### src/rtl/tmpl_scan_if.sv
// Interface between the template scan sequencer and its surroundings.
// Carries the start/busy/done handshake, the ROM address/data bus and the
// scan results. The bounding-box result signals exist only when
// TMPL_SCAN_BBOX_EN is defined.
interface tmpl_scan_if;
   logic        iSTART;
   logic        oBUSY;
   logic        oDONE;
   logic [12:0] oX;
   logic [12:0] oY;
   logic [9:0]  iVAL;
   logic [8:0]  oDARK_CNT;
   logic [17:0] oSUM;
`ifdef TMPL_SCAN_BBOX_EN
   logic [3:0]  oMIN_X;
   logic [3:0]  oMAX_X;
   logic [3:0]  oMIN_Y;
   logic [3:0]  oMAX_Y;
   logic        oBBOX_VALID;
`endif

   // Sequencer side
   modport slave (
      input  iSTART,
      input  iVAL,
`ifdef TMPL_SCAN_BBOX_EN
      output oMIN_X,
      output oMAX_X,
      output oMIN_Y,
      output oMAX_Y,
      output oBBOX_VALID,
`endif
      output oBUSY,
      output oDONE,
      output oX,
      output oY,
      output oDARK_CNT,
      output oSUM
   );

   // Controller / ROM side
   modport master (
      output iSTART,
      output iVAL,
`ifdef TMPL_SCAN_BBOX_EN
      input  oMIN_X,
      input  oMAX_X,
      input  oMIN_Y,
      input  oMAX_Y,
      input  oBBOX_VALID,
`endif
      input  oBUSY,
      input  oDONE,
      input  oX,
      input  oY,
      input  oDARK_CNT,
      input  oSUM
   );
endinterface

### src/rtl/tmpl_scan_ctrl.sv
// Template scan sequencer: sweeps all GRID x GRID template cells in raster
// order, drives scaled coordinates into a fixed-latency ROM, aligns the
// returned samples with an LAT-deep valid pipe and accumulates dark-cell
// count and pixel sum. Results are published in the single DONE cycle.
// Optional feature macro: TMPL_SCAN_BBOX_EN adds a dark-cell bounding box.
module tmpl_scan_ctrl #(
   parameter int         HALVING = 4,
   parameter int         GRID    = 16,
   parameter int         LAT     = 3,
   parameter logic [9:0] THRESH  = 10'd128
) (
   input logic       iCLK,
   input logic       iRST,
   tmpl_scan_if.slave bus
);

   localparam int CW = $clog2(GRID);
   localparam logic [LAT-1:0] TOP_MASK = LAT'(1) << (LAT - 1);

   typedef enum logic [1:0] {IDLE, ISSUE, DRAIN, DONE} stateT;

   stateT          state, nextState;
   logic [CW-1:0]  cx, cy;
   logic [LAT-1:0] vldPipe;
   logic [8:0]     darkAcc, darkNext;
   logic [17:0]    sumAcc, sumNext;

   logic lastCell, tagOut, isDark, pipeDrained, enterDone, startNow;

   assign lastCell    = (cx == CW'(GRID - 1)) && (cy == CW'(GRID - 1));
   assign tagOut      = vldPipe[LAT-1];
   assign isDark      = tagOut && (bus.iVAL < THRESH);
   // Only the exiting stage may still hold a tag: it is consumed this edge.
   assign pipeDrained = (vldPipe & ~TOP_MASK) == '0;
   assign enterDone   = (state == DRAIN) && pipeDrained;
   assign startNow    = (state == IDLE) && bus.iSTART;

   // Coordinates follow the cell counters, so they hold after the last issue.
   assign bus.oX = 13'(cx) << HALVING;
   assign bus.oY = 13'(cy) << HALVING;

   // State register
   always_ff @(posedge iCLK or posedge iRST) begin
      if (iRST) state <= IDLE;
      else      state <= nextState;
   end

   // Next-state logic
   always_comb begin
      // NOTE: default assignment first so no path leaves nextState unassigned (no latch).
      nextState = state;
      case (state)
         IDLE:  if (bus.iSTART) nextState = ISSUE;
         ISSUE: if (lastCell)   nextState = DRAIN;
         DRAIN: if (pipeDrained) nextState = DONE;
         DONE:  nextState = IDLE;
         default: nextState = IDLE;
      endcase
   end

   // Handshake outputs decoded from state
   always_comb begin
      bus.oBUSY = (state != IDLE);
      bus.oDONE = (state == DONE);
   end

   // Accumulator update including the sample exiting the valid pipe
   always_comb begin
      darkNext = darkAcc + {8'd0, isDark};
      sumNext  = sumAcc + (tagOut ? {8'd0, bus.iVAL} : 18'd0);
   end

   // Cell counters, valid pipe, accumulators and published results
   always_ff @(posedge iCLK or posedge iRST) begin
      if (iRST) begin
         cx            <= '0;
         cy            <= '0;
         vldPipe       <= '0;
         darkAcc       <= '0;
         sumAcc        <= '0;
         bus.oDARK_CNT <= '0;
         bus.oSUM      <= '0;
      end else begin
         // NOTE: non-blocking so every register samples pre-edge values of the others.
         vldPipe <= (vldPipe << 1) | LAT'(state == ISSUE);
         if (startNow) begin
            cx      <= '0;
            cy      <= '0;
            vldPipe <= '0;
            darkAcc <= '0;
            sumAcc  <= '0;
         end else begin
            darkAcc <= darkNext;
            sumAcc  <= sumNext;
            if (state == ISSUE && !lastCell) begin
               if (cx == CW'(GRID - 1)) begin
                  cx <= '0;
                  cy <= cy + CW'(1);
               end else begin
                  cx <= cx + CW'(1);
               end
            end
         end
         if (enterDone) begin
            bus.oDARK_CNT <= darkNext;
            bus.oSUM      <= sumNext;
         end
      end
   end

`ifdef TMPL_SCAN_BBOX_EN
   logic [2*CW-1:0] idxPipe [LAT];
   logic [CW-1:0]   minX, maxX, minY, maxY;
   logic [CW-1:0]   minXNext, maxXNext, minYNext, maxYNext;
   logic [CW-1:0]   cxD, cyD;
   logic            firstDark;

   assign cxD       = idxPipe[LAT-1][CW-1:0];
   assign cyD       = idxPipe[LAT-1][2*CW-1:CW];
   assign firstDark = (darkAcc == '0);

   // Cell index delay line, aligned with the valid pipe
   always_ff @(posedge iCLK) begin
      // NOTE: no reset here; contents only matter when qualified by vldPipe, which is reset.
      idxPipe[0] <= {cy, cx};
      for (int i = 1; i < LAT; i++) idxPipe[i] <= idxPipe[i-1];
   end

   // Bounding-box update for the exiting sample
   always_comb begin
      minXNext = minX;
      maxXNext = maxX;
      minYNext = minY;
      maxYNext = maxY;
      if (isDark) begin
         if (firstDark || cxD < minX) minXNext = cxD;
         if (firstDark || cxD > maxX) maxXNext = cxD;
         if (firstDark || cyD < minY) minYNext = cyD;
         if (firstDark || cyD > maxY) maxYNext = cyD;
      end
   end

   // Bounding-box accumulators and published box
   always_ff @(posedge iCLK or posedge iRST) begin
      if (iRST) begin
         minX            <= '0;
         maxX            <= '0;
         minY            <= '0;
         maxY            <= '0;
         bus.oMIN_X      <= '0;
         bus.oMAX_X      <= '0;
         bus.oMIN_Y      <= '0;
         bus.oMAX_Y      <= '0;
         bus.oBBOX_VALID <= 1'b0;
      end else begin
         if (startNow) begin
            minX <= '0;
            maxX <= '0;
            minY <= '0;
            maxY <= '0;
         end else begin
            minX <= minXNext;
            maxX <= maxXNext;
            minY <= minYNext;
            maxY <= maxYNext;
         end
         if (enterDone) begin
            bus.oMIN_X      <= minXNext;
            bus.oMAX_X      <= maxXNext;
            bus.oMIN_Y      <= minYNext;
            bus.oMAX_Y      <= maxYNext;
            bus.oBBOX_VALID <= (darkNext != '0);
         end
      end
   end
`endif

endmodule

### src/flat_wrapper.sv
// flat-port wrapper written by rule: the top's interface ports become plain ports
module tmpl_scan_ctrl_flat 
#(
   parameter int         HALVING = 4,
   parameter int         GRID    = 16,
   parameter int         LAT     = 3,
   parameter logic [9:0] THRESH  = 10'd128
)
  (iCLK, iRST, bus_iSTART, bus_iVAL, bus_oBUSY, bus_oDONE, bus_oX, bus_oY, bus_oDARK_CNT, bus_oSUM);
  tmpl_scan_if bus_i ();
  input logic iCLK;
  input logic iRST;
  input wire logic [$bits(bus_i.iSTART)-1:0] bus_iSTART;
  input wire logic [$bits(bus_i.iVAL)-1:0] bus_iVAL;
  output wire logic [$bits(bus_i.oBUSY)-1:0] bus_oBUSY;
  output wire logic [$bits(bus_i.oDONE)-1:0] bus_oDONE;
  output wire logic [$bits(bus_i.oX)-1:0] bus_oX;
  output wire logic [$bits(bus_i.oY)-1:0] bus_oY;
  output wire logic [$bits(bus_i.oDARK_CNT)-1:0] bus_oDARK_CNT;
  output wire logic [$bits(bus_i.oSUM)-1:0] bus_oSUM;
  assign bus_i.iSTART = bus_iSTART;
  assign bus_i.iVAL = bus_iVAL;
  assign bus_oBUSY = bus_i.oBUSY;
  assign bus_oDONE = bus_i.oDONE;
  assign bus_oX = bus_i.oX;
  assign bus_oY = bus_i.oY;
  assign bus_oDARK_CNT = bus_i.oDARK_CNT;
  assign bus_oSUM = bus_i.oSUM;
  tmpl_scan_ctrl #(.HALVING(HALVING), .GRID(GRID), .LAT(LAT), .THRESH(THRESH)) u_core (.iCLK(iCLK), .iRST(iRST), .bus(bus_i));
endmodule
### config.mk
export PLATFORM = ihp-sg13g2
export DESIGN_NAME = tmpl_scan_ctrl_flat
export DESIGN_NICKNAME = d
export VERILOG_FILES = /design/src/rtl/tmpl_scan_if.sv /design/src/rtl/tmpl_scan_ctrl.sv /design/src/flat_wrapper.sv
export SDC_FILE = /design/constraint.sdc
export NUM_CORES = 1
export LEC_CHECK = 0
export ABC_AREA = 0
export ABC_CLOCK_PERIOD_IN_PS = 2200
export BUFFER_PORTS_ARGS = -buffer_cell sg13g2_buf_2
export CAP_MARGIN = 15
export CORE_MARGIN = 25
export CORE_UTILIZATION = 56
export CTS_CLUSTER_SIZE = 6
export DETAILED_ROUTE_END_ITERATION = 6
export MAX_ROUTING_LAYER = Metal4
export PLACE_DENSITY_LB_ADDON = 0.2
export SLEW_MARGIN = 20
export SYNTH_ARGS = -nofsm -noshare
export SYNTH_HDL_FRONTEND = slang
export SYNTH_SLANG_ARGS = --single-unit
### constraint.sdc
create_clock -name iCLK -period 2.2 [get_ports iCLK]
set_input_delay 0.22 -clock iCLK [delete_from_list [all_inputs] [get_ports iCLK]]
set_output_delay 0.22 -clock iCLK [all_outputs]
set_load 0.05 [all_outputs]
Yosys cells after proc, flatten, opt, wreduce, memory -nomap -nowiden
Index checks and enable logic that the tools add are counted.
{ "classes": {"addsub": 4, "magnitude_cmp": 1, "n_eq_ne": 8, "n_mux": 14, "n_bitwise": 1, "n_reduce_logical": 13} }
{ "op_table": {"columns": ["operator", "count"], "rows": [
  ["$mux 4", 6],
  ["$add 18x18->18", 1],
  ["$mux 18", 1],
  ["$lt 10x8->1 const B", 1],
  ["$mux 10", 1],
  ["$add 9x1->9", 1],
  ["$mux 9", 1],
  ["$add 4x1->4 const B", 2],
  ["$eq 4x4->1 const B", 2],
  ["$pmux 2 s4", 1],
  ["$mux 2", 3],
  ["$reduce_bool 2->1", 3],
  ["$logic_and 1x1->1", 5],
  ["$eq 2x2->1 const B", 2],
  ["$ne 2x1->1 const B", 2],
  ["$logic_not 3->1", 1],
  ["$mux 3", 1],
  ["$or 3x1->3", 1],
  ["$reduce_and 3->1", 1],
  ["$eq 2x1->1 const B", 1],
  ["$logic_not 2->1", 1],
  ["$ne 2x2->1 const B", 1],
  ["$reduce_and 2->1", 1],
  ["$logic_not 1->1", 1]
]} }
{ "totals": {"reg_bits": 67, "inputBits": 13, "word_cells": 49} }

Logic depth before layout (Yosys ltp)
Gate-level depths: netlist (run 1).
{ "depth": {"ltp_word": 6, "ltp_mapped": 9, "mapped_depth_nobuf": 7} }

Least setup slack after synthesis (run 1)
Ideal clock, no wire load.
{ "synth_timing": {"path_kind": "reg2reg", "start": "reg u_core.sumAcc[4]", "end": "reg, netlist name u_core.bus.oSUM[17]", "setup_time_ns": 0.121, "t_arrival_ns": 1.234, "required_ns": 2.079, "path_slack_ns": 0.845, "path_stages_with_launch": 10, "n_path_buf": 2, "path_cell_list": "dfrbpq_1 -> buf_8 -> o21ai_1 -> a221oi_1 -> and3_1 -> a221oi_1 -> buf_4 -> nor4_2 -> xor2_1 -> mux2_1"} }
{ "synth_between": {"elab_chain_len": 1} }
{ "synth_lines": {"columns": ["element", "line", "rtl"], "rows": [
  ["start: declaration", "tmpl_scan_ctrl.sv:26", "logic [17:0] sumAcc, sumNext;"],
  ["start signal: assignment", "tmpl_scan_ctrl.sv:94", "sumAcc <= sumNext;"],
  ["$add 18x18->18", "tmpl_scan_ctrl.sv:70", "sumNext = sumAcc + (tagOut ? {8'd0, bus.iVAL} : 18'd0);"]
]} }
Every way passes these cells.
A chain may end at the register's enable or synchronous reset.

Worst setup path after layout (run 1)
{ "layout_timing": {"start": "reg u_core.vldPipe[2]", "end": "reg, netlist name u_core.bus.oSUM[13]"} }
{ "layout_between": {"elab_chain_len": 2} }
{ "layout_lines": {"columns": ["element", "line", "rtl"], "rows": [
  ["start: declaration", "tmpl_scan_ctrl.sv:24", "logic [LAT-1:0] vldPipe;"],
  ["start signal: assignment", "tmpl_scan_ctrl.sv:85", "vldPipe <= (vldPipe << 1) | LAT'(state == ISSUE);"],
  ["$mux 10", "tmpl_scan_ctrl.sv:70", null],
  ["$add 18x18->18", "tmpl_scan_ctrl.sv:70", null]
]} }
Every way passes these cells.

==> reports/qor.json, run 1 <==
{
  "dp.cells": {"value": 453},
  "diodes": {"value": 0},
  "portBuffers": {"value": 49},
  "antenna_found_initial": {"value": 0},
  "postRouteAntennaNets": {"value": 0},
  "worst_setup_path_class": {"value": "reg -> reg"},
  "vias_per_cell": {"value": 5.73},
  "crit_path_frequent_cell": {"value": "buf_1"},
  "grt_first_pass_wirelength": {"value": 18500, "unit": "um"},
  "postLayoutCoreUtil": {"value": 0.677},
  "rsz0062_at_grt": {"value": "no"},
  "number_of_warning_messages_in_the_yosys_log": {"value": 1},
  "finish.cell_count_without_fillers": {"value": 483},
  "hold-worst-slack": {"value": 0.0844, "unit": "ns"},
  "max-vdd-ir-drop": {"value": 5110, "unit": "uV"},
  "timing.final.max_slew_violations": {"value": 0},
  "clk_tree_root_cell": {"value": "buf_4"},
  "gr_usage_total": {"value": 0.0931},
  "postSynth.topFlopCell": {"value": "dfrbpq_1"},
  "yosysSeqAreaShare": {"value": 0.514},
  "area_growth_syn_to_layout": {"value": 14.8, "unit": "%"},
  "drc_errors": {"value": 0},
  "drt_first_iter_violations": {"value": 150},
  "post_synth_inst_count": {"value": 392},
  "power_frac_clock": {"value": 0.190},
  "firstDrtPassIters": {"value": 4},
  "tritoncts": {"value": "built"},
  "worst-slew-pin-transition": {"value": 0.274, "unit": "ns"},
  "ys_seq_elements": {"value": 67},
  "routed_wire_length_per_instance": {"value": 23.8, "unit": "um"},
  "critPathMaxStageDelay": {"value": 0.25, "unit": "ns"},
  "timing.critical_path.slowest_stage_cell": {"value": "dfrbpq_1"},
  "run_status": {"value": "complete, but fails checks"},
  "highest_clock_rate": {"value": 598, "unit": "MHz"},
  "commonest_cells_post_synth": {"value": "dfrbpq_1 (67), nor2_1 (48), nand2_1 (43)"},
  "setup_tns": {"value": 0, "unit": "ns"},
  "core": {"value": 10800, "unit": "um2"},
  "setup_violation_total_in_the_final_timing_report": {"value": 0},
  "tap-cell-count": {"value": 0},
  "clock-sinks": {"value": 67},
  "yosys.area.top_type_share": {"value": 0.514},
  "yosysTopAreaCell": {"value": "dfrbpq_1"},
  "die_width": {"value": 157, "unit": "um"},
  "max_cap_viol_count": {"value": 0},
  "power.share.switching": {"value": 0.328},
  "wl": {"value": 11500, "unit": "um"},
  "insertion_delay_to_the_later_sink_of_the_worst_skew_pair": {"value": 0.33, "unit": "ns"},
  "cts.clk_slew.worst_paths": {"value": 0.03, "unit": "ns"},
  "cell_area_after_technology_mapping": {"value": 6380, "unit": "um2"},
  "avgSynthCellArea": {"value": 16.3, "unit": "um2"},
  "period_minus_slack": {"value": 1.67, "unit": "ns"},
  "die_area": {"value": 24600, "unit": "um2"},
  "cts-htree-levels": {"value": 4},
  "gp_congestion": {"value": 0.615},
  "netSwitchingPower": {"value": 1.59, "unit": "mW"},
  "failed_checks": {"value": "max-fanout violations"},
  "total_leakage_power": {"value": 260, "unit": "nW"},
  "cts-resized-gates": {"value": 0},
  "cts_made_buffers": {"value": 17},
  "timing.final.ws_setup": {"value": 0.527, "unit": "ns"},
  "reg2reg_to": {"value": "u_core.bus.oSUM[13]"},
  "crit_fanout": {"value": 8},
  "most_frequent_cell_after_synthesis": {"value": "dfrbpq_1"},
  "initial_utilization": {"value": 0.590},
  "num_vias": {"value": 2766},
  "post_route_cells_drive_above_1_share": {"value": 0.141},
  "hold_viol": {"value": 0},
  "power.density_cell_area": {"value": 663, "unit": "nW/um2"},
  "grt_pass1_vias": {"value": 2940},
  "layout.nets": {"value": 485},
  "worst_hold_path.endpoint": {"value": "u_core.state[0]"},
  "grt_overflow": {"value": 0},
  "ctsLongestPathBuffers": {"value": 2},
  "path_buf_inv": {"value": 3},
  "place.detailed.hpwl": {"value": 8910, "unit": "um"},
  "topRoutingLayerUsed": {"value": "Metal4"},
  "critical-path-top-delay-family": {"value": "buffers and inverters"},
  "number_of_max_fanout_violations_in_the_final_report": {"value": 1},
  "timing.critical_path.cells": {"value": "buf_1, buf_1, o21ai_1, nand3_1, nand3_1, a221oi_1, buf_1, nor3_1, xnor2_1, o21ai_1"},
  "post_synth_main_area_contributors": {"value": "dfrbpq_1 (51%), xnor2_1 (5.9%), nor2_1 (5.5%), o21ai_1 (5.1%), nand2_1 (4.9%)"},
  "fillCellCount": {"value": 519},
  "seq_power_share": {"value": 0.491},
  "metal4_length": {"value": 74, "unit": "um"},
  "num_rows": {"value": 27},
  "ff2ff_path_depth": {"value": 10},
  "die_height": {"value": 157, "unit": "um"},
  "post-place-ws": {"value": 0.570, "unit": "ns"},
  "crit_path_required_time": {"value": 2.40, "unit": "ns"},
  "pwr-share-comb": {"value": 0.319},
  "worst_setup_path_start_kind": {"value": "register"},
  "intPower": {"value": 3.27, "unit": "mW"},
  "slew-limit-headroom": {"value": 0.891},
  "fin_crit_sh": {"value": 0.761},
  "rr_startpoint": {"value": "u_core.vldPipe[2]"},
  "io-pin-count": {"value": 68},
  "finClkSkew": {"value": 0.00372, "unit": "ns"},
  "critical_path_depth": {"value": 10},
  "postCtsHoldBufs": {"value": 0},
  "worst_hold_path_type": {"value": "in -> reg"},
  "hold_path.startpoint": {"value": "bus_iSTART"},
  "reg2reg_setup_slack": {"value": 0.53, "unit": "ns"},
  "cts_post_setup_buffers_inserted": {"value": 0},
  "yosys.cell_types.count": {"value": 30},
  "worst_ep_arrival_time": {"value": 1.87, "unit": "ns"},
  "wl_metal2": {"value": 6560, "unit": "um"},
  "metal3_length": {"value": 4840, "unit": "um"},
  "endpoint_kind": {"value": "register"},
  "pin_count_of_the_biggest_net_entering_global_routing": {"value": 17},
  "hold_depth": {"value": 3}
}
metal layers:
layer	track usage	vias up
Metal1	-	1493
Metal5	-	-
Metal4	0	0
Metal3	0.101	22
Metal2	0.176	1251
through the flow:
| stage | power (mW) | instance area (um2) |
|---|---|---|
| after floorplan | 3.56 | 6510 |
| after global placement | 3.93 | 6870 |
| after detailed placement | 3.97 | 6870 |
| after CTS | 4.90 | 7330 |
| after global routing | 5.14 | 7330 |
| final | 4.86 | 7330 |
logic make-up after synthesis:
kind of cell / Yosys count / synth area share
XOR/XNOR: 42 / 0.0955
AND/OR/NAND/NOR: 162 / 0.213
other: 1 / 0.00114
buffers and inverters: 53 / 0.0637
AO/OA/AOI/OAI: 61 / 0.0952
flip-flops: 67 / 0.514
multiplexers: 6 / 0.0171
worst max-delay path by stage:
| stage | from | endpoint | slack (ns) |
|---|---|---|---|
| 6_report | u_core.vldPipe[2] | u_core.bus.oSUM[13] | 0.53 |
| 5_1_grt | u_core.vldPipe[2] | u_core.bus.oSUM[13] | 0.36 |
| 4_1_cts | u_core.vldPipe[2] | u_core.bus.oSUM[13] | 0.54 |
| 3_5_place_dp | u_core.vldPipe[2] | u_core.bus.oSUM[13] | 0.57 |
| 3_3_place_gp | u_core.vldPipe[2] | u_core.bus.oSUM[17] | 0.60 |
| 2_1_floorplan | iRST | u_core.bus.oDARK_CNT[0] | 0.60 |
placed cells by master, fill, tap and decap left out, drive strengths merged, types with 3 or more instances in the layout:
master  Yosys  final
nand2      43     43
and3        5      5
a21oi      11     11
nand4       9      9
o21ai      36     36
or2         3      3
xor2       16     16
a221oi      7      7
nor2b       6      6
a22oi       5      5
dfrbpq     67     67
xnor2      26     26
nand2b      4      4
nand3      14     14
buf        36     97
nor3       11     11
tielo       1     18
and2       15     15
nor2       48     48
mux2        6      6
inv        17     30
power by group through the flow:
stage               Sequential (mW)  Clock (mW)  Combinational, mW
floorplan                      2.74           0              0.824
global placement               2.39           0               1.53
detailed placement             2.41           0               1.56
CTS                            2.39       0.938               1.57
global route                   2.43       0.997               1.71
finish                         2.39       0.924               1.55
worst reg2reg max path: stages (launching register included):
cell	delay (ns)
dfrbpq_1	0.25
buf_1	0.16
buf_1	0.17
o21ai_1	0.09
nand3_1	0.06
nand3_1	0.14
a221oi_1	0.15
buf_1	0.20
nor3_1	0.09
xnor2_1	0.12
o21ai_1	0.10
sequential cells by signal, indices dropped and copies added, names as in the netlist:
register,flops
u_core.bus.oDARK_CNT,9
u_core.vldPipe,3
u_core.cy,4
u_core.bus.oSUM,18
u_core.state,2
u_core.darkAcc,9
u_core.cx,4
u_core.sumAcc,18
layout make-up:
cell class	count	area (um2)	area share
Tie cell	18	131	0.0178
Clock buffer	17	392	0.0535
Clock inverter	13	70.8	0.00965
Inverter	17	98.0	0.0134
Timing Repair Buffer	80	670	0.0913
Multi-Input combinational cell	271	2690	0.367
Sequential cell	67	3280	0.448
Power figures use the tool's default switching activity.
==> inputs of run 2 (changes only) <==
--- a/config.mk
+++ b/config.mk
@@ -6,11 +6,11 @@
 export NUM_CORES = 1
 export LEC_CHECK = 0
 export ABC_AREA = 0
-export ABC_CLOCK_PERIOD_IN_PS = 2200
+export ABC_CLOCK_PERIOD_IN_PS = 1500
 export BUFFER_PORTS_ARGS = -buffer_cell sg13g2_buf_2
 export CAP_MARGIN = 15
 export CORE_MARGIN = 25
-export CORE_UTILIZATION = 56
+export CORE_UTILIZATION = 51
 export CTS_CLUSTER_SIZE = 6
 export DETAILED_ROUTE_END_ITERATION = 6
 export MAX_ROUTING_LAYER = Metal4
==> constraint.sdc (replaced) <==
create_clock -name iCLK -period 1.5 [get_ports iCLK]
set_input_delay 0.15 -clock iCLK [delete_from_list [all_inputs] [get_ports iCLK]]
set_output_delay 0.15 -clock iCLK [all_outputs]
set_load 0.05 [all_outputs]
==> reports/qor.json, run 2 (synthesized netlist as in run 1, its figures left out) <==
{
  "portBuffers": {"value": 49, "change": "unchanged"},
  "setup_violation_total_in_the_final_timing_report": {"value": 0, "change": "unchanged"},
  "cts-htree-levels": {"value": 4, "change": "unchanged"},
  "grt_pass1_vias": {"value": 2966, "change": "+0.88%"},
  "crit_path_required_time": {"value": 1.72, "unit": "ns", "change": "-0.68 ns"},
  "power.share.switching": {"value": 0.325, "change": "-0.00276"},
  "timing.critical_path.cells": {"value": "nand3_1, nand3_1, buf_1, and4_1, nor3_1, a221oi_1, xnor2_1, mux2_1"},
  "drt_first_iter_violations": {"value": 160, "change": "+6.7%"},
  "run_status": {"value": "complete, but fails checks"},
  "ctsLongestPathBuffers": {"value": 2, "change": "unchanged"},
  "timing.final.max_slew_violations": {"value": 0, "change": "unchanged"},
  "timing.final.ws_setup": {"value": 0.0966, "unit": "ns", "change": "-0.430 ns"},
  "core": {"value": 12200, "unit": "um2", "change": "+13%"},
  "tap-cell-count": {"value": 0, "change": "unchanged"},
  "critical-path-top-delay-family": {"value": "simple AND/OR/NAND/NOR gates"},
  "die_height": {"value": 162, "unit": "um", "change": "+3.3%"},
  "num_rows": {"value": 29, "change": "+7.4%"},
  "number_of_max_fanout_violations_in_the_final_report": {"value": 1, "change": "unchanged"},
  "endpoint_kind": {"value": "register"},
  "firstDrtPassIters": {"value": 4, "change": "unchanged"},
  "highest_clock_rate": {"value": 713, "unit": "MHz", "change": "+19%"},
  "layout.nets": {"value": 503, "change": "+3.7%"},
  "gr_usage_total": {"value": 0.0868, "change": "-0.00630"},
  "io-pin-count": {"value": 68, "change": "unchanged"},
  "grt_overflow": {"value": 0, "change": "unchanged"},
  "most-common-layout-cells": {"value": "dfrbpq_1 (61), buf_2 (52), nor2_1 (46), nand2_1 (43), buf_1 (43)"},
  "mostFrequentLayoutCell": {"value": "dfrbpq_1"},
  "seq_power_share": {"value": 0.489, "change": "-0.002"},
  "reg_top3": {"value": "u_core.bus.oSUM (18), u_core.sumAcc (18)"},
  "die_width": {"value": 162, "unit": "um", "change": "+3.3%"},
  "cts-resized-gates": {"value": 0, "change": "unchanged"},
  "vias_per_cell": {"value": 5.67, "change": "-0.94%"},
  "postRouteAntennaNets": {"value": 0, "change": "unchanged"},
  "place.detailed.hpwl": {"value": 9120, "unit": "um", "change": "+2.3%"},
  "die_area": {"value": 26200, "unit": "um2", "change": "+6.6%"},
  "cts_post_setup_buffers_inserted": {"value": 0, "change": "unchanged"},
  "netSwitchingPower": {"value": 2.35, "unit": "mW", "change": "+47%"},
  "worst_setup_path_start_kind": {"value": "register"},
  "setup_tns": {"value": 0, "unit": "ns", "change": "unchanged"},
  "num_vias": {"value": 2842, "change": "+2.7%"},
  "area_growth_syn_to_layout": {"value": 17.8, "unit": "%"},
  "fin_crit_sh": {"value": 0.936, "change": "+0.175"},
  "power_frac_clock": {"value": 0.187, "change": "-0.003"},
  "postLayoutCoreUtil": {"value": 0.616, "change": "-0.0611"},
  "post_route_cells_drive_above_1_share": {"value": 0.172, "change": "+0.0309"},
  "drc_errors": {"value": 0, "change": "unchanged"},
  "power.density_cell_area": {"value": 961, "unit": "nW/um2", "change": "+45%"},
  "failed_checks": {"value": "max-fanout violations"},
  "postCtsHoldBufs": {"value": 0, "change": "unchanged"},
  "clock-sinks": {"value": 67, "change": "unchanged"},
  "cts_made_buffers": {"value": 17, "change": "unchanged"},
  "max_cap_viol_count": {"value": 0, "change": "unchanged"},
  "tritoncts": {"value": "built"},
  "routed_wire_length_per_instance": {"value": 23.1, "unit": "um", "change": "-2.8%"},
  "worst_hold_path_type": {"value": "in -> reg"},
  "intPower": {"value": 4.88, "unit": "mW", "change": "+49%"},
  "critPathMaxStageDelay": {"value": 0.23, "unit": "ns", "change": "-0.02 ns"},
  "crit_path_frequent_cell": {"value": "nand3_1"},
  "pin_count_of_the_biggest_net_entering_global_routing": {"value": 17, "change": "unchanged"},
  "diodes": {"value": 0, "change": "unchanged"},
  "period_minus_slack": {"value": 1.40, "unit": "ns", "change": "-0.270 ns"},
  "antenna_found_initial": {"value": 0, "change": "unchanged"},
  "slew-limit-headroom": {"value": 0.862, "change": "-0.0291"},
  "clk_tree_root_cell": {"value": "buf_4"},
  "worst_setup_path_class": {"value": "reg -> reg"},
  "hold_viol": {"value": 0, "change": "unchanged"},
  "post-place-ws": {"value": 0.0479, "unit": "ns", "change": "-0.522 ns"},
  "wl": {"value": 11600, "unit": "um", "change": "+0.78%"},
  "finClkSkew": {"value": 0.00385, "unit": "ns", "change": "+0.000132 ns"},
  "grt_first_pass_wirelength": {"value": 18700, "unit": "um", "change": "+1.4%"},
  "worst_ep_arrival_time": {"value": 1.62, "unit": "ns", "change": "-0.25 ns"},
  "timing.critical_path.slowest_stage_cell": {"value": "and4_1"},
  "pwr-share-comb": {"value": 0.325, "change": "+0.006"},
  "gp_congestion": {"value": 0.616, "change": "+0.16%"},
  "total_leakage_power": {"value": 327, "unit": "nW", "change": "+26%"},
  "crit_fanout": {"value": 6, "change": "-2"},
  "cts.clk_slew.worst_paths": {"value": 0.04, "unit": "ns", "change": "about the same"},
  "insertion_delay_to_the_later_sink_of_the_worst_skew_pair": {"value": 0.33, "unit": "ns", "change": "about the same"},
  "path_buf_inv": {"value": 1, "change": "-2"},
  "initial_utilization": {"value": 0.523, "change": "-0.0667"},
  "worst-slew-pin-transition": {"value": 0.347, "unit": "ns", "change": "+0.0729 ns"},
  "max-vdd-ir-drop": {"value": 8410, "unit": "uV", "change": "+65%"}
}
-- run 2: changes by cell type in the layout (fill, tap and decap cells not counted), moves of 2 or more --
cell,change
buf_1,+12
buf_2,+3
buf_4,+3
dfrbpq_1,-6
dfrbpq_2,+6
nor2_1,-2
nor2_2,+2
-- run 2: stage by stage --
step / total power [mW] / instances / instance area [um2] / hold WS, ns
5_1_grt: 7.63 / 501 / 7520 / 0.00490
2_1_floorplan: 5.22 / 409 / 6510 / 0.269
3_3_place_gp: 5.83 / 471 / 7010 / 0.270
4_1_cts: 7.25 / 501 / 7480 / 0.00903
3_5_place_dp: 5.88 / 471 / 7010 / 0.276
6_report: 7.23 / 501 / 7520 / 0.0178
-- run 2: power by group through the flow --
stage,Combinational (mW),Sequential [mW],Clock [mW]
detailed placement,2.34,3.54,0
floorplan,1.21,4.01,0
CTS,2.34,3.52,1.38
finish,2.35,3.53,1.35
global route,2.58,3.59,1.46
global placement,2.30,3.53,0
-- run 2: final cells by class --
cell class,instances,area (um2)
clock inverters,13,70.8
clock buffers,17,392
fillers,670,4690
multi-input cells,271,2710
flip-flops and latches,67,3290
tie cells,18,131
inverters,17,99.8
repair buffers,98,827
-- run 2: metal layers --
metal	wire length, um	GRT usage	up-vias
Metal1	-	-	1532
Metal2	6450	0.159	1288
Metal3	5040	0.0976	22
Metal4	89	0	0
Metal5	0	-	-
-- run 2: worst min-delay path, stage by stage --
cell     delay [ns]
buf_2          0.06
inv_1          0.05
a22oi_1        0.06
-- run 2: final timing paths --
check | from | end | slack (ns) | cells past startpoint
worst max-delay path | u_core.sumAcc[0] | u_core.bus.oSUM[8] | 0.1 | 8
worst min-delay path | bus_iSTART | u_core.state[0] | 0.02 | 3
worst max register to register | u_core.sumAcc[0] | u_core.bus.oSUM[8] | 0.1 | 8
worst min register to register | u_core.bus.oSUM[12] | u_core.bus.oSUM[12] | 0.28 | 2
max in group asynchronous | iRST | u_core.bus.oSUM[11] | 0.97 | 4
min in group asynchronous | iRST | u_core.bus.oDARK_CNT[5] | 0.07 | 2
==> inputs of run 3 (changes only) <==
--- a/config.mk
+++ b/config.mk
@@ -8,13 +8,13 @@
 export ABC_AREA = 0
 export ABC_CLOCK_PERIOD_IN_PS = 1500
 export BUFFER_PORTS_ARGS = -buffer_cell sg13g2_buf_2
-export CAP_MARGIN = 15
 export CORE_MARGIN = 25
 export CORE_UTILIZATION = 51
 export CTS_CLUSTER_SIZE = 6
 export DETAILED_ROUTE_END_ITERATION = 6
 export MAX_ROUTING_LAYER = Metal4
 export PLACE_DENSITY_LB_ADDON = 0.2
+export RECOVER_POWER = 100
 export SLEW_MARGIN = 20
 export SYNTH_ARGS = -nofsm -noshare
 export SYNTH_HDL_FRONTEND = slang
==> reports/qor.json, run 3 (synthesized netlist as in run 1, its figures left out) <==
{
  "most-common-layout-cells": {"value": "buf_1 (82), dfrbpq_1 (61), nor2_1 (46), nand2_1 (43), o21ai_1 (36)"},
  "fillCellCount": {"value": 690, "change": "+3.0%"},
  "pin_count_of_the_biggest_net_entering_global_routing": {"value": 17, "change": "unchanged"},
  "dp.cells": {"value": 471, "change": "unchanged"},
  "grt_pass1_vias": {"value": 2966, "change": "unchanged"},
  "postRouteAntennaNets": {"value": 0, "change": "unchanged"},
  "crit_fanout": {"value": 6, "change": "unchanged"},
  "num_rows": {"value": 29, "change": "unchanged"},
  "firstDrtPassIters": {"value": 4, "change": "unchanged"},
  "highest_clock_rate": {"value": 713, "unit": "MHz", "change": "about the same"},
  "max_cap_viol_count": {"value": 0, "change": "unchanged"},
  "area_occupied_by_registers": {"value": 3290, "unit": "um2", "change": "unchanged"},
  "drc_errors": {"value": 0, "change": "unchanged"},
  "crit_path_required_time": {"value": 1.72, "unit": "ns", "change": "about the same"},
  "endpoint_kind": {"value": "register"},
  "diodes": {"value": 0, "change": "unchanged"},
  "layout.nets": {"value": 503, "change": "unchanged"},
  "finish.cell_count_without_fillers": {"value": 501, "change": "unchanged"},
  "die_height": {"value": 162, "unit": "um", "change": "unchanged"},
  "worst_setup_path_start_kind": {"value": "register"},
  "drt_first_iter_violations": {"value": 161, "change": "+0.63%"},
  "grt_first_pass_wirelength": {"value": 18700, "unit": "um", "change": "unchanged"},
  "run_status": {"value": "complete, but fails checks"},
  "reg2reg_to": {"value": "u_core.bus.oSUM[8]"},
  "power_frac_clock": {"value": 0.189, "change": "+0.002"},
  "hold_viol": {"value": 0, "change": "unchanged"},
  "failed_checks": {"value": "max-fanout violations"},
  "core": {"value": 12200, "unit": "um2", "change": "unchanged"},
  "seq_power_share": {"value": 0.494, "change": "+0.005"},
  "slew-limit-headroom": {"value": 0.861, "change": "about the same"},
  "metal4_length": {"value": 93, "unit": "um", "change": "+4.5%"},
  "initial_utilization": {"value": 0.523, "change": "unchanged"},
  "design_area": {"value": 7440, "unit": "um2", "change": "-1.0%"},
  "power.density_cell_area": {"value": 959, "unit": "nW/um2", "change": "-0.22%"},
  "postCtsHoldBufs": {"value": 0, "change": "unchanged"},
  "clk_tree_root_cell": {"value": "buf_4"},
  "power.share.switching": {"value": 0.328, "change": "+0.00309"},
  "reg_top3": {"value": "u_core.bus.oSUM (18), u_core.sumAcc (18)"},
  "cts_made_buffers": {"value": 17, "change": "unchanged"},
  "reg2reg_setup_slack": {"value": 0.1, "unit": "ns", "change": "about the same"},
  "gp_congestion": {"value": 0.616, "change": "unchanged"},
  "timing.final.max_slew_violations": {"value": 0, "change": "unchanged"},
  "gr_usage_total": {"value": 0.0868, "change": "unchanged"},
  "number_of_max_fanout_violations_in_the_final_report": {"value": 1, "change": "unchanged"},
  "netSwitchingPower": {"value": 2.34, "unit": "mW", "change": "-0.32%"},
  "startpoint": {"value": "u_core.sumAcc[0]"},
  "cts_post_setup_buffers_inserted": {"value": 0, "change": "unchanged"},
  "die_width": {"value": 162, "unit": "um", "change": "unchanged"},
  "multi_input_comb_area": {"value": 2710, "unit": "um2", "change": "unchanged"},
  "pwr-share-comb": {"value": 0.317, "change": "-0.008"},
  "io-pin-count": {"value": 68, "change": "unchanged"},
  "tap-cell-count": {"value": 0, "change": "unchanged"},
  "fin_crit_sh": {"value": 0.936, "change": "about the same"},
  "detailed_place.area": {"value": 7010, "unit": "um2", "change": "unchanged"},
  "ff2ff_path_depth": {"value": 8, "change": "unchanged"},
  "rr_startpoint": {"value": "u_core.sumAcc[0]"},
  "wl": {"value": 11600, "unit": "um", "change": "about the same"},
  "metal3_length": {"value": 5050, "unit": "um", "change": "+0.28%"},
  "ctsLongestPathBuffers": {"value": 2, "change": "unchanged"},
  "setup_violation_total_in_the_final_timing_report": {"value": 0, "change": "unchanged"},
  "area_growth_syn_to_layout": {"value": 16.6, "unit": "%"},
  "worst_ep_arrival_time": {"value": 1.62, "unit": "ns", "change": "about the same"},
  "mostFrequentLayoutCell": {"value": "buf_1"},
  "worst_hold_path_type": {"value": "in -> reg"},
  "wl_metal2": {"value": 6420, "unit": "um", "change": "-0.37%"},
  "worst-slew-pin-transition": {"value": 0.349, "unit": "ns", "change": "+0.00190 ns"},
  "insertion_delay_to_the_later_sink_of_the_worst_skew_pair": {"value": 0.33, "unit": "ns", "change": "about the same"},
  "intPower": {"value": 4.79, "unit": "mW", "change": "-1.7%"},
  "place.detailed.hpwl": {"value": 9120, "unit": "um", "change": "unchanged"},
  "num_vias": {"value": 2848, "change": "+0.21%"},
  "cts.clk_slew.worst_paths": {"value": 0.04, "unit": "ns", "change": "about the same"},
  "post_route_cells_drive_above_1_share": {"value": 0.0918, "change": "-0.0798"},
  "total_leakage_power": {"value": 326, "unit": "nW", "change": "-0.44%"},
  "antenna_found_initial": {"value": 0, "change": "unchanged"},
  "vias_per_cell": {"value": 5.68, "change": "+0.21%"},
  "finClkSkew": {"value": 0.00385, "unit": "ns", "change": "+0.00000572 ns"},
  "routed_wire_length_per_instance": {"value": 23.1, "unit": "um", "change": "about the same"},
  "grt_overflow": {"value": 0, "change": "unchanged"},
  "max-vdd-ir-drop": {"value": 8390, "unit": "uV", "change": "-0.23%"},
  "cts-htree-levels": {"value": 4, "change": "unchanged"},
  "worst_setup_path_class": {"value": "reg -> reg"},
  "critPathCapture": {"value": "u_core.bus.oSUM[8]"},
  "hold-worst-slack": {"value": 0.0201, "unit": "ns", "change": "+0.00235 ns"},
  "tritoncts": {"value": "built"},
  "die_area": {"value": 26200, "unit": "um2", "change": "unchanged"},
  "portBuffers": {"value": 49, "change": "unchanged"},
  "period_minus_slack": {"value": 1.40, "unit": "ns", "change": "-0.0000282 ns"},
  "clock-sinks": {"value": 67, "change": "unchanged"},
  "cts-resized-gates": {"value": 0, "change": "unchanged"}
}
==> run 3: worst max-delay path: stages, from the launching register on <==
cell and delay, ns:
dfrbpq_1 0.22, nand3_1 0.13, nand3_1 0.09, buf_1 0.14
and4_1 0.23, nor3_1 0.06, a221oi_1 0.16, xnor2_1 0.14
mux2_1 0.12
==> run 3: worst min path at each step <==
stage	from	endpoint	slack, ns	cells past startpoint
after floorplan	u_core.vldPipe[1]	u_core.vldPipe[2]	0.27	1
after global placement	u_core.bus.oSUM[5]	u_core.bus.oSUM[5]	0.27	2
after detailed placement	u_core.bus.oDARK_CNT[0]	u_core.bus.oDARK_CNT[0]	0.28	2
after CTS	bus_iSTART	u_core.state[0]	0.009	3
after global routing	bus_iSTART	u_core.state[0]	0.005	3
final	bus_iSTART	u_core.state[0]	0.02	3
==> run 3: power groups by stage <==
stage                     Sequential, mW  Clock [mW]  Combinational [mW]
after floorplan                     4.01           0                1.21
after global placement              3.53           0                2.30
after detailed placement            3.54           0                2.34
after CTS                           3.52        1.38                2.34
after global routing                3.58        1.46                2.50
final                               3.53        1.35                2.26
==> run 3: final cells by class <==
type / count / area share
tie cells: 18 / 0.0176
multi-input cells: 271 / 0.364
inverters: 17 / 0.0132
repair buffers: 98 / 0.101
clock buffers: 17 / 0.0527
flip-flops and latches: 67 / 0.442
clock inverters: 13 / 0.00951
==> run 3: routing by layer <==
layer   track usage  part of all wire  vias up
Metal2        0.159              0.56     1297
Metal4            0            0.0080        0
Metal5            -                 0        -
Metal3       0.0976              0.44       20
Metal1            -                 -     1531
==> run 3: through the flow <==
step / setup TNS, ns / util / total power, mW / worst slack [ns]
floorplan: 0 / - / 5.22 / 0.145
global placement: 0 / 0.575 / 5.83 / 0.0371
detailed placement: 0 / 0.575 / 5.88 / 0.0479
CTS: 0 / 0.613 / 7.25 / 0.0323
global route: -0.00315 / 0.610 / 7.54 / -0.00315
finish: 0 / 0.610 / 7.14 / 0.0966
